### config.mk
export PLATFORM = ihp-sg13g2
export DESIGN_NAME = quadrilatero_register_lsu
export DESIGN_NICKNAME = d
export VERILOG_FILES = /design/src/rtl/quadrilatero_pkg.sv /design/src/rtl/quadrilatero_lsu_addr_gen.sv /design/src/rtl/quadrilatero_register_lsu.sv
export SDC_FILE = /design/constraint.sdc
export NUM_CORES = 1
export LEC_CHECK = 0
export BUFFER_PORTS_ARGS = -buffer_cell sg13g2_buf_2
export CORE_ASPECT_RATIO = 2
export CORE_MARGIN = 35
export CORE_UTILIZATION = 55
export CTS_CLUSTER_SIZE = 8
export DETAILED_ROUTE_END_ITERATION = 10
export PLACE_DENSITY = 0.84
export SLEW_MARGIN = 10
export SYNTH_ARGS = -nofsm -noshare
export SYNTH_HDL_FRONTEND = slang
export SYNTH_HIERARCHICAL = 1
export SYNTH_SLANG_ARGS = --single-unit
### constraint.sdc
create_clock -name clk_i -period 2.6 [get_ports clk_i]
set_input_delay 0.13 -clock clk_i [delete_from_list [all_inputs] [get_ports clk_i]]
set_output_delay 0.13 -clock clk_i [all_outputs]
set_load 0.02 [all_outputs]
### src/rtl/quadrilatero_pkg.sv
// Shared types and constants for the quadrilatero matrix load/store path.
package quadrilatero_pkg;

  localparam int unsigned N_REGS = 8;
  localparam int unsigned N_ROWS = 4;
  localparam int unsigned RLEN   = 128;
  localparam int unsigned WPR    = RLEN / 32;
  localparam int unsigned REG_W  = $clog2(N_REGS);

  // Issued instruction, shared with the issue controller
  typedef struct packed {
    logic [REG_W-1:0] operand_reg;
    logic [31:0]      addr;
    logic [31:0]      stride;
    logic             is_store;
  } lsu_instr_t;

  // CSR configuration captured together with the instruction
  typedef struct packed {
    logic [7:0] n_row;
    logic [7:0] n_col_bytes;
  } lsu_conf_t;

  typedef enum logic [1:0] {
    IDLE,
    REQ,
    DRAIN,
    DONE
  } lsu_state_e;

endpackage

### src/rtl/quadrilatero_lsu_addr_gen.sv
// Request-side walker: row/word counters, running byte address and last-request flag.
module quadrilatero_lsu_addr_gen #(
  parameter int unsigned ROW_W  = 2,
  parameter int unsigned WORD_W = 2
) (
  input  logic              clk_i,
  input  logic              rst_ni,
  input  logic              init_i,
  input  logic [31:0]       base_i,
  input  logic [31:0]       stride_i,
  input  logic [ROW_W:0]    rows_i,
  input  logic [WORD_W:0]   words_i,
  input  logic              adv_i,
  output logic [31:0]       addr_o,
  output logic [ROW_W-1:0]  row_o,
  output logic [WORD_W-1:0] word_o,
  output logic              last_o
);

  logic [31:0]       row_base_q, row_base_d;
  logic [31:0]       addr_q, addr_d;
  logic [ROW_W-1:0]  row_q, row_d;
  logic [WORD_W-1:0] word_q, word_d;
  logic              word_last, row_last;

  assign word_last = ({1'b0, word_q} == (words_i - (WORD_W+1)'(1)));
  assign row_last  = ({1'b0, row_q} == (rows_i - (ROW_W+1)'(1)));

  // Next position: restart at base, or step one word; a row change adds the stride
  // to the row base so the word offset never has to be multiplied out.
  always_comb begin
    row_base_d = row_base_q;
    addr_d     = addr_q;
    row_d      = row_q;
    word_d     = word_q;
    if (init_i) begin
      row_base_d = base_i;
      addr_d     = base_i;
      row_d      = '0;
      word_d     = '0;
    end else if (adv_i) begin
      if (word_last) begin
        word_d     = '0;
        row_d      = row_q + ROW_W'(1);
        row_base_d = row_base_q + stride_i;
        addr_d     = row_base_q + stride_i;
      end else begin
        word_d = word_q + WORD_W'(1);
        addr_d = addr_q + 32'd4;
      end
    end
  end

  // Position registers
  always_ff @(posedge clk_i or negedge rst_ni) begin
    if (!rst_ni) begin
      row_base_q <= '0;
      addr_q     <= '0;
      row_q      <= '0;
      word_q     <= '0;
    end else begin
      row_base_q <= row_base_d;
      addr_q     <= addr_d;
      row_q      <= row_d;
      word_q     <= word_d;
    end
  end

  assign addr_o = addr_q;
  assign row_o  = row_q;
  assign word_o = word_q;
  assign last_o = word_last & row_last;

endmodule

### src/rtl/quadrilatero_register_lsu.sv
// Matrix load/store execution stage: walks rows x words between OBI memory and the RF.
module quadrilatero_register_lsu
  import quadrilatero_pkg::*;
#(
  parameter int unsigned MAX_OUTSTANDING = 2
) (
  input  logic                                     clk_i,
  input  logic                                     rst_ni,
  input  logic                                     start_i,
  input  lsu_instr_t                               instr_i,
  input  lsu_conf_t                                conf_i,
  output logic                                     busy_o,
  output logic                                     done_o,
  output logic                                     mem_req_o,
  input  logic                                     mem_gnt_i,
  output logic [31:0]                              mem_addr_o,
  output logic                                     mem_we_o,
  output logic [3:0]                               mem_be_o,
  output logic [31:0]                              mem_wdata_o,
  input  logic                                     mem_rvalid_i,
  input  logic [31:0]                              mem_rdata_i,
  output logic                                     rf_we_o,
  output logic [REG_W-1:0]                         rf_reg_o,
  output logic [$clog2(N_ROWS)+$clog2(WPR)-1:0]    rf_waddr_o,
  output logic [31:0]                              rf_wdata_o,
  output logic [$clog2(N_ROWS)+$clog2(WPR)-1:0]    rf_raddr_o,
  input  logic [31:0]                              rf_rdata_i
);

  localparam int unsigned ROW_W  = $clog2(N_ROWS);
  localparam int unsigned WORD_W = $clog2(WPR);
  localparam int unsigned OUT_W  = $clog2(MAX_OUTSTANDING + 1);

  lsu_state_e        state_q, state_d;
  logic [REG_W-1:0]  reg_q;
  logic [31:0]       stride_q;
  logic              store_q;
  logic [ROW_W:0]    rows_q;
  logic [WORD_W:0]   words_q;
  logic [OUT_W-1:0]  outst_q, outst_d;
  logic [ROW_W-1:0]  pr_q;
  logic [WORD_W-1:0] pw_q;

  logic [ROW_W:0]    rows_eff;
  logic [WORD_W:0]   words_eff;
  logic [7:0]        n_words;
  logic              accept, in_req, active, gnt_hs, rsp_hs, last_req;
  logic [31:0]       req_addr;
  logic [ROW_W-1:0]  rr;
  logic [WORD_W-1:0] rw;

  // Clamp the requested shape to the register geometry; partial words are dropped
  assign n_words   = conf_i.n_col_bytes >> 2;
  assign rows_eff  = (conf_i.n_row > 8'(N_ROWS)) ? (ROW_W+1)'(N_ROWS) : (ROW_W+1)'(conf_i.n_row);
  assign words_eff = (n_words > 8'(WPR)) ? (WORD_W+1)'(WPR) : (WORD_W+1)'(n_words);

  assign accept   = (state_q == IDLE) && start_i;
  assign in_req   = (state_q == REQ);
  assign active   = (state_q == REQ) || (state_q == DRAIN);
  assign gnt_hs   = mem_req_o && mem_gnt_i;
  // Responses only count while an instruction owns the port and one is actually owed
  assign rsp_hs   = mem_rvalid_i && active && (outst_q != '0);

  quadrilatero_lsu_addr_gen #(
    .ROW_W  (ROW_W),
    .WORD_W (WORD_W)
  ) u_addr_gen (
    .clk_i    (clk_i),
    .rst_ni   (rst_ni),
    .init_i   (accept),
    .base_i   (instr_i.addr),
    .stride_i (stride_q),
    .rows_i   (rows_q),
    .words_i  (words_q),
    .adv_i    (gnt_hs),
    .addr_o   (req_addr),
    .row_o    (rr),
    .word_o   (rw),
    .last_o   (last_req)
  );

  // Next-state logic
  always_comb begin
    state_d = state_q;
    unique case (state_q)
      IDLE:    if (start_i) state_d = ((rows_eff == '0) || (words_eff == '0)) ? DONE : REQ;
      REQ:     if (gnt_hs && last_req) state_d = DRAIN;
      DRAIN:   if (outst_q == '0) state_d = DONE;
      DONE:    state_d = IDLE;
      default: state_d = IDLE;
    endcase
  end

  // Outstanding count: grant adds one, response retires one, both together cancel
  always_comb begin
    outst_d = outst_q;
    if (gnt_hs && !rsp_hs)      outst_d = outst_q + OUT_W'(1);
    else if (!gnt_hs && rsp_hs) outst_d = outst_q - OUT_W'(1);
  end

  // State, latched instruction and response position
  always_ff @(posedge clk_i or negedge rst_ni) begin
    if (!rst_ni) begin
      state_q  <= IDLE;
      reg_q    <= '0;
      stride_q <= '0;
      store_q  <= 1'b0;
      rows_q   <= '0;
      words_q  <= '0;
      outst_q  <= '0;
      pr_q     <= '0;
      pw_q     <= '0;
    end else begin
      state_q <= state_d;
      outst_q <= outst_d;
      if (accept) begin
        reg_q    <= instr_i.operand_reg;
        stride_q <= instr_i.stride;
        store_q  <= instr_i.is_store;
        rows_q   <= rows_eff;
        words_q  <= words_eff;
        pr_q     <= '0;
        pw_q     <= '0;
      end else if (rsp_hs) begin
        if ({1'b0, pw_q} == (words_q - (WORD_W+1)'(1))) begin
          pw_q <= '0;
          pr_q <= pr_q + ROW_W'(1);
        end else begin
          pw_q <= pw_q + WORD_W'(1);
        end
      end
    end
  end

  assign busy_o      = (state_q != IDLE);
  assign done_o      = (state_q == DONE);
  assign mem_req_o   = in_req && (outst_q < OUT_W'(MAX_OUTSTANDING));
  assign mem_addr_o  = in_req ? req_addr : '0;
  assign mem_we_o    = in_req && store_q;
  assign mem_be_o    = 4'hF;
  assign mem_wdata_o = (in_req && store_q) ? rf_rdata_i : '0;
  assign rf_raddr_o  = (in_req && store_q) ? {rr, rw} : '0;
  assign rf_reg_o    = reg_q;
  assign rf_we_o     = rsp_hs && !store_q;
  assign rf_waddr_o  = rf_we_o ? {pr_q, pw_q} : '0;
  assign rf_wdata_o  = rf_we_o ? mem_rdata_i : '0;

endmodule

==> reports/qor.csv, run 1 <==
metric,value,unit
status,finished with violations,
violations,max-fanout violations,
path_clk_slew,0.02,ns
synth_common_cells,"126 x and2_1, 120 x o21ai_1, 118 x dfrbpq_1, 83 x a21oi_1, 83 x nand2_1",
r2r_setup_slack,0.17,ns
synth-seq-cells,118,
rsz0062_at_grt,no,
antenna_found_initial,0,
period_minus_slack,2.426,ns
required,2.85,ns
fp-row-count,62,
hold_path_class,in2async,
drtIter0Drc,713,
fp.dieW,190.1,µm
port_buffers,262,
numCtsBuffers,49,
leakage,0.6283,µW
cts-root-buf,buf_8,
synth.area.mux_share,0.06174,
gp_congestion,0.6188,
power_density,556.5,nW/µm²
ys_dominant_reg_cell,dfrbpq_1,
start_util,0.5643,
taps,0,
yosysTopAreaCellShare,0.3642,
hpwl,36240,µm
maxCapViolCount,0,
n_antenna_cell,0,
grt_pass1_wl,67540,µm
cts.htree.levels,5,
crit_fanout,5,
final_area,20770,µm²
grt-ovfl-total,0,
yosys.cell_count.top_type,and2_1,
first_pass_iters,4,
fin_cells,1509,
ff2ff_path_depth,13,
synth_xor_area_frac,0.08232,
dieArea,58980,µm²
cp_slowest_stage_delay,0.27,ns
synth_area_leader_cell,dfrbpq_1,
wl_per_cell,30.54,µm
synth_cell_types,37,
finalCritPeriodShare,0.9330,
ys_warn_count,4,
synth_compound_area_frac,0.1622,
synth-simple-area-share,0.2516,
wirelength,46090,µm
io_pins,269,
grt_pass1_vias,8944,
syn-instance-count,1111,
nets,1654,
hold_ws,0.03535,ns
placed_cell_area,18020,µm²
finalSetupTns,0,ns
grt_usage,0.1007,
setup-violations-final,0,
drv_fanout,1,
avgSynthCellArea,14.28,µm²
synth_area_leaders,"dfrbpq_1 36%, and2_1 7.2%, o21ai_1 6.9%",
irDropWorstVdd,11230,µV
cp_slowest_cell,and4_1,
worst_ep_arrival_time,2.68,ns
die_h,310.2,µm
syn_to_final_growth,30.86,%
critPathKind,reg2reg,
antenna_left,0,
worstSetupEndpointType,register,
yosysSeqAreaShare,0.3642,
cp-start-kind,register,
cts.sinks,118,
max_slew_margin,0.8462,
synth_area,15870,µm²
viasPerCell,6.266,
clk_latency,0.37,ns
hold_violations,0,
route.detailed.drc,0,
worst_slew_pin_slew,0.3857,ns
cts_tree,built,
r2r_start,u_addr_gen/row_base_q[0],
r2r_end,u_addr_gen/row_base_q[31],
final_layout_size_suffix_gt1_frac,0.2147,
crit_top_cell,a221oi_1,
synth_comb_area_leader,simple AND/OR/NAND/NOR gates,
worstPathCellList,a21o_1 -> a221oi_1 -> nor2b_2 -> a221oi_1 -> or4_1 -> and4_1 -> a221oi_1 -> nor3_2 -> o21ai_1 -> o21ai_1 -> buf_2 -> or4_1 -> and4_1,
fin_skew,0.008394,ns
num_vias,9455,
core_area,28120,µm²
grt_start_max_net_pins,17,
cts.path.max_buffers,3,
dp.cells,1377,
slew_violations,0,
fmax,0.4122,GHz
what timing repair did:
| action | CTS | global route |
|---|---|---|
| setup buffers | 0 | 2 |
| hold buffers | 70 | 1 |
| endpoints found under the setup margin | 0 | 6 |
| resized for setup | 0 | 2 |
| endpoints found under the hold margin | 98 | 1 |
how the worst max path moves through the flow:
stage,depth (start not counted),startpoint,slack (ns),to
final,13,u_addr_gen/row_base_q[0],0.17,u_addr_gen/row_base_q[31]
after global routing,13,stride_q[0],0.03,u_addr_gen/row_base_q[31]
after CTS,12,stride_q[0],0.09,u_addr_gen/row_base_q[31]
after detailed placement,12,u_addr_gen/row_base_q[0],0.09,u_addr_gen/row_base_q[31]
after global placement,12,u_addr_gen/row_base_q[0],0.20,u_addr_gen/row_base_q[31]
after floorplan,15,u_addr_gen/row_base_q[2],0.34,u_addr_gen/row_base_q[31]
worst max-delay path: cells and delay by family, from the launching register on:
family	cells	cell delay, ns
simple gates	6	0.95
flops	1	0.21
buf+inv	1	0.13
compound gates	6	1.01
stage by stage:
step	util	setup slack [ns]	power (µW)
after global placement	0.6406	0.1973	8601
after floorplan	-	0.3383	7604
after detailed placement	0.6406	0.09359	8767
final	0.7385	0.1741	11560
after CTS	0.7367	0.09188	11470
after global routing	0.7385	0.03304	12160
cells by family after synthesis:
| family | Yosys count |
|---|---|
| AO/OA/AOI/OAI | 260 |
| AND/OR/NAND/NOR | 443 |
| buffers and inverters | 145 |
| other | 1 |
| multiplexers | 54 |
| flip-flops | 118 |
| XOR/XNOR | 90 |
placed cells by master, fill, tap and decap left out, types with 2 or more instances in the layout:
cell / count
xnor2_1: 51
nand3_1: 27
dfrbpq_1: 118
dlygate4sd3_1: 71
or2_2: 4
nand3b_1: 9
nor2_1: 72
nand4_1: 10
or4_1: 5
nand2_1: 83
and3_1: 11
nor4_1: 11
xor2_1: 39
a21oi_1: 82
nand2b_1: 18
buf_2: 263
tiehi: 4
buf_8: 33
or2_1: 10
nor3_1: 23
and4_1: 13
mux2_1: 54
a21o_1: 30
o21ai_1: 120
or3_2: 2
nor2b_1: 11
a21oi_2: 2
a22oi_1: 11
buf_1: 101
a221oi_1: 15
inv_1: 56
or3_1: 4
and2_1: 126
buf_16: 16
where the power goes:
part	total (µW)	switching [µW]	internal (µW)
Clock	2580	749	1830
Combinational	4730	2610	2120
Sequential	4250	702	3540
Total	11600	4060	7500
final cells by class:
type                       instances  area [µm²]
clock buffer                      49        1504
clock inverter                    10       54.43
fill                            1277        7356
inverter                          46       250.4
multi-input combinational        847        8871
sequential                       118        5781
tie                                4       29.03
timing repair buffer             435        4278
flip-flops by register name, indices dropped and copies added, names as in the netlist:
signal / count
stride_q: 32
u_addr_gen/addr_o: 32
u_addr_gen/row_base_q: 32
rf_reg_o: 3
rows_q: 3
words_q: 3
outst_q: 2
pr_q: 2
pw_q: 2
state_q: 2
u_addr_gen/row_o: 2
u_addr_gen/word_o: 2
store_q: 1
metal layers:
layer / GRT usage / routed length (µm) / up-vias
Metal3: 0.1471 / 19850 / 411
Metal1: - / - / 4644
Metal5: 0 / 16 / -
Metal2: 0.2628 / 23450 / 4397
Metal4: 0.004581 / 2766 / 3
Power figures use the tool's default switching activity.
==> run 2: changes to the inputs <==
--- a/config.mk
+++ b/config.mk
@@ -6,12 +6,13 @@
 export NUM_CORES = 1
 export LEC_CHECK = 0
 export BUFFER_PORTS_ARGS = -buffer_cell sg13g2_buf_2
+export CAP_MARGIN = 40
 export CORE_ASPECT_RATIO = 2
 export CORE_MARGIN = 35
 export CORE_UTILIZATION = 55
 export CTS_CLUSTER_SIZE = 8
 export DETAILED_ROUTE_END_ITERATION = 10
-export PLACE_DENSITY = 0.84
+export PLACE_DENSITY = 0.9
 export SLEW_MARGIN = 10
 export SYNTH_ARGS = -nofsm -noshare
 export SYNTH_HDL_FRONTEND = slang
==> run 2 against run 1 <==
Compared with the run above: global-route usage decreased by 0.089 points; largest power group unchanged; critical path type unchanged; the flow still finishes with violations (max-fanout violations); critical path depth is 1 lower; clock skew fell by 0.0020 ns; cell area up 0.10%.
==> reports/qor.csv, run 2 (same netlist as run 1, synthesis figures left out) <==
metric,value,unit
status,finished with violations,
violations,max-fanout violations,
hpwl,36090,µm
place_ws,0.1216,ns
cts_tree,built,
io_pins,269,
grt_usage,0.09977,
numCtsBuffers,49,
fin_cells,1510,
power_density,556.0,nW/µm²
hold_violations,0,
path_clk_slew,0.02,ns
finalSetupTns,0,ns
worst_slew_pin_slew,0.3987,ns
cp-start-kind,register,
fin_skew,0.006365,ns
grt-ovfl-total,0,
cts.htree.levels,5,
rsz0062_at_grt,no,
start_util,0.5643,
taps,0,
clk_latency,0.37,ns
leakage,0.6429,µW
setup-violations-final,0,
cts.path.max_buffers,3,
wirelength,45960,µm
ff2ff_path_depth,12,
cts.sinks,118,
grt_pass1_vias,8927,
finalCritPeriodShare,0.9455,
final_cell_mix,"265 x buf_2, 126 x and2_1, 120 x o21ai_1",
nets,1655,
antenna_found_initial,0,
worst_ep_arrival_time,2.71,ns
fmax,0.4068,GHz
port_buffers,262,
required,2.85,ns
drtIter0Drc,816,
maxCapViolCount,0,
r2r_end,u_addr_gen/row_base_q[31],
wl_per_cell,30.43,µm
first_pass_iters,5,
slew_violations,0,
antenna_left,0,
syn_to_final_growth,30.99,%
postCtsSetupBuffers,0,
final_common_cell,buf_2,
hold_path_class,in2async,
worst_slack,0.1418,ns
irDropWorstVdd,12780,µV
r2r_setup_slack,0.14,ns
drv_fanout,1,
grt_start_max_net_pins,17,
gp_congestion,0.6367,
worstSetupEndpointType,register,
core_area,28120,µm²
route.detailed.drc,0,
final_layout_size_suffix_gt1_frac,0.2172,
period_minus_slack,2.458,ns
dieArea,58980,µm²
critPathKind,reg2reg,
fp-row-count,62,
n_antenna_cell,0,
final_util,0.7392,
r2r_start,u_addr_gen/row_base_q[12],
max_slew_margin,0.8410,
fp.dieW,190.1,µm
viasPerCell,6.369,
die_h,310.2,µm
dp.cells,1379,
cts-root-buf,buf_8,
crit_fanout,6,
grt_pass1_wl,66790,µm
num_vias,9617,
## run 2: changes by cell type in the layout (fill, tap and decap cells not counted), sizes merged
cell         delta
dlygate4sd3     +1
## run 2: report_power, final
part           switching (µW)  total, µW  internal (µW)
logic                    2610       4720           2110
clock network             747       2580           1830
registers                 714       4260           3540
## run 2: what timing repair did
item | in CTS | in global routing
hold endpoints to repair | 98 | 2
setup endpoints to repair | 0 | 5
gates resized for setup | 0 | 3
hold buffers | 70 | 2
## run 2: how the worst max path moves through the flow
stage | startpoint | end | slack (ns) | cells after the start
5_1_grt | u_addr_gen/addr_o[2] | u_addr_gen/addr_o[31] | 0.02 | 12
2_1_floorplan | u_addr_gen/row_base_q[2] | u_addr_gen/row_base_q[31] | 0.34 | 15
3_5_place_dp | u_addr_gen/row_base_q[0] | u_addr_gen/addr_o[17] | 0.12 | 13
4_1_cts | u_addr_gen/row_base_q[0] | u_addr_gen/row_base_q[16] | 0.12 | 13
6_report | u_addr_gen/row_base_q[12] | u_addr_gen/row_base_q[31] | 0.14 | 12
3_3_place_gp | u_addr_gen/row_base_q[2] | u_addr_gen/row_base_q[31] | 0.23 | 12
## run 2: layer usage
layer   GRT usage  up-vias  routed length [µm]
Metal5          0        -                  66
Metal4   0.006689       17                3966
Metal3     0.1427      545               19460
Metal2     0.2621     4402               22460
Metal1          -     4653                   -
## run 2: layout make-up
cell class              count  area, µm²
flip-flops and latches    118       5781
multi-input cells         847       8865
repair buffers            436       4306
clock inverters            10      54.43
clock buffers              49       1504
fillers                  1211       7334
inverters                  46      250.4
tie cells                   4      29.03
## run 2: through the flow
step                cell area (µm²)  hold slack [ns]  total power [µW]
global placement              18040           0.2848              8569
CTS                           20750         0.009202             11470
floorplan                     15890           0.2270              7604
global route                  20790         0.004014             12140
finish                        20790          0.03271             11560
detailed placement            18040           0.2950              8759
## run 2: worst max-delay path: stages, from the launching register on
cell and delay [ns]:
dfrbpq_1 0.24, a21o_1 0.16, a21o_1 0.16, or4_1 0.23, a221oi_1 0.21, nand3b_1 0.15
and4_2 0.25, a221oi_1 0.12, nor3_2 0.16, o21ai_1 0.12, o21ai_1 0.25, or4_1 0.14
and4_1 0.14
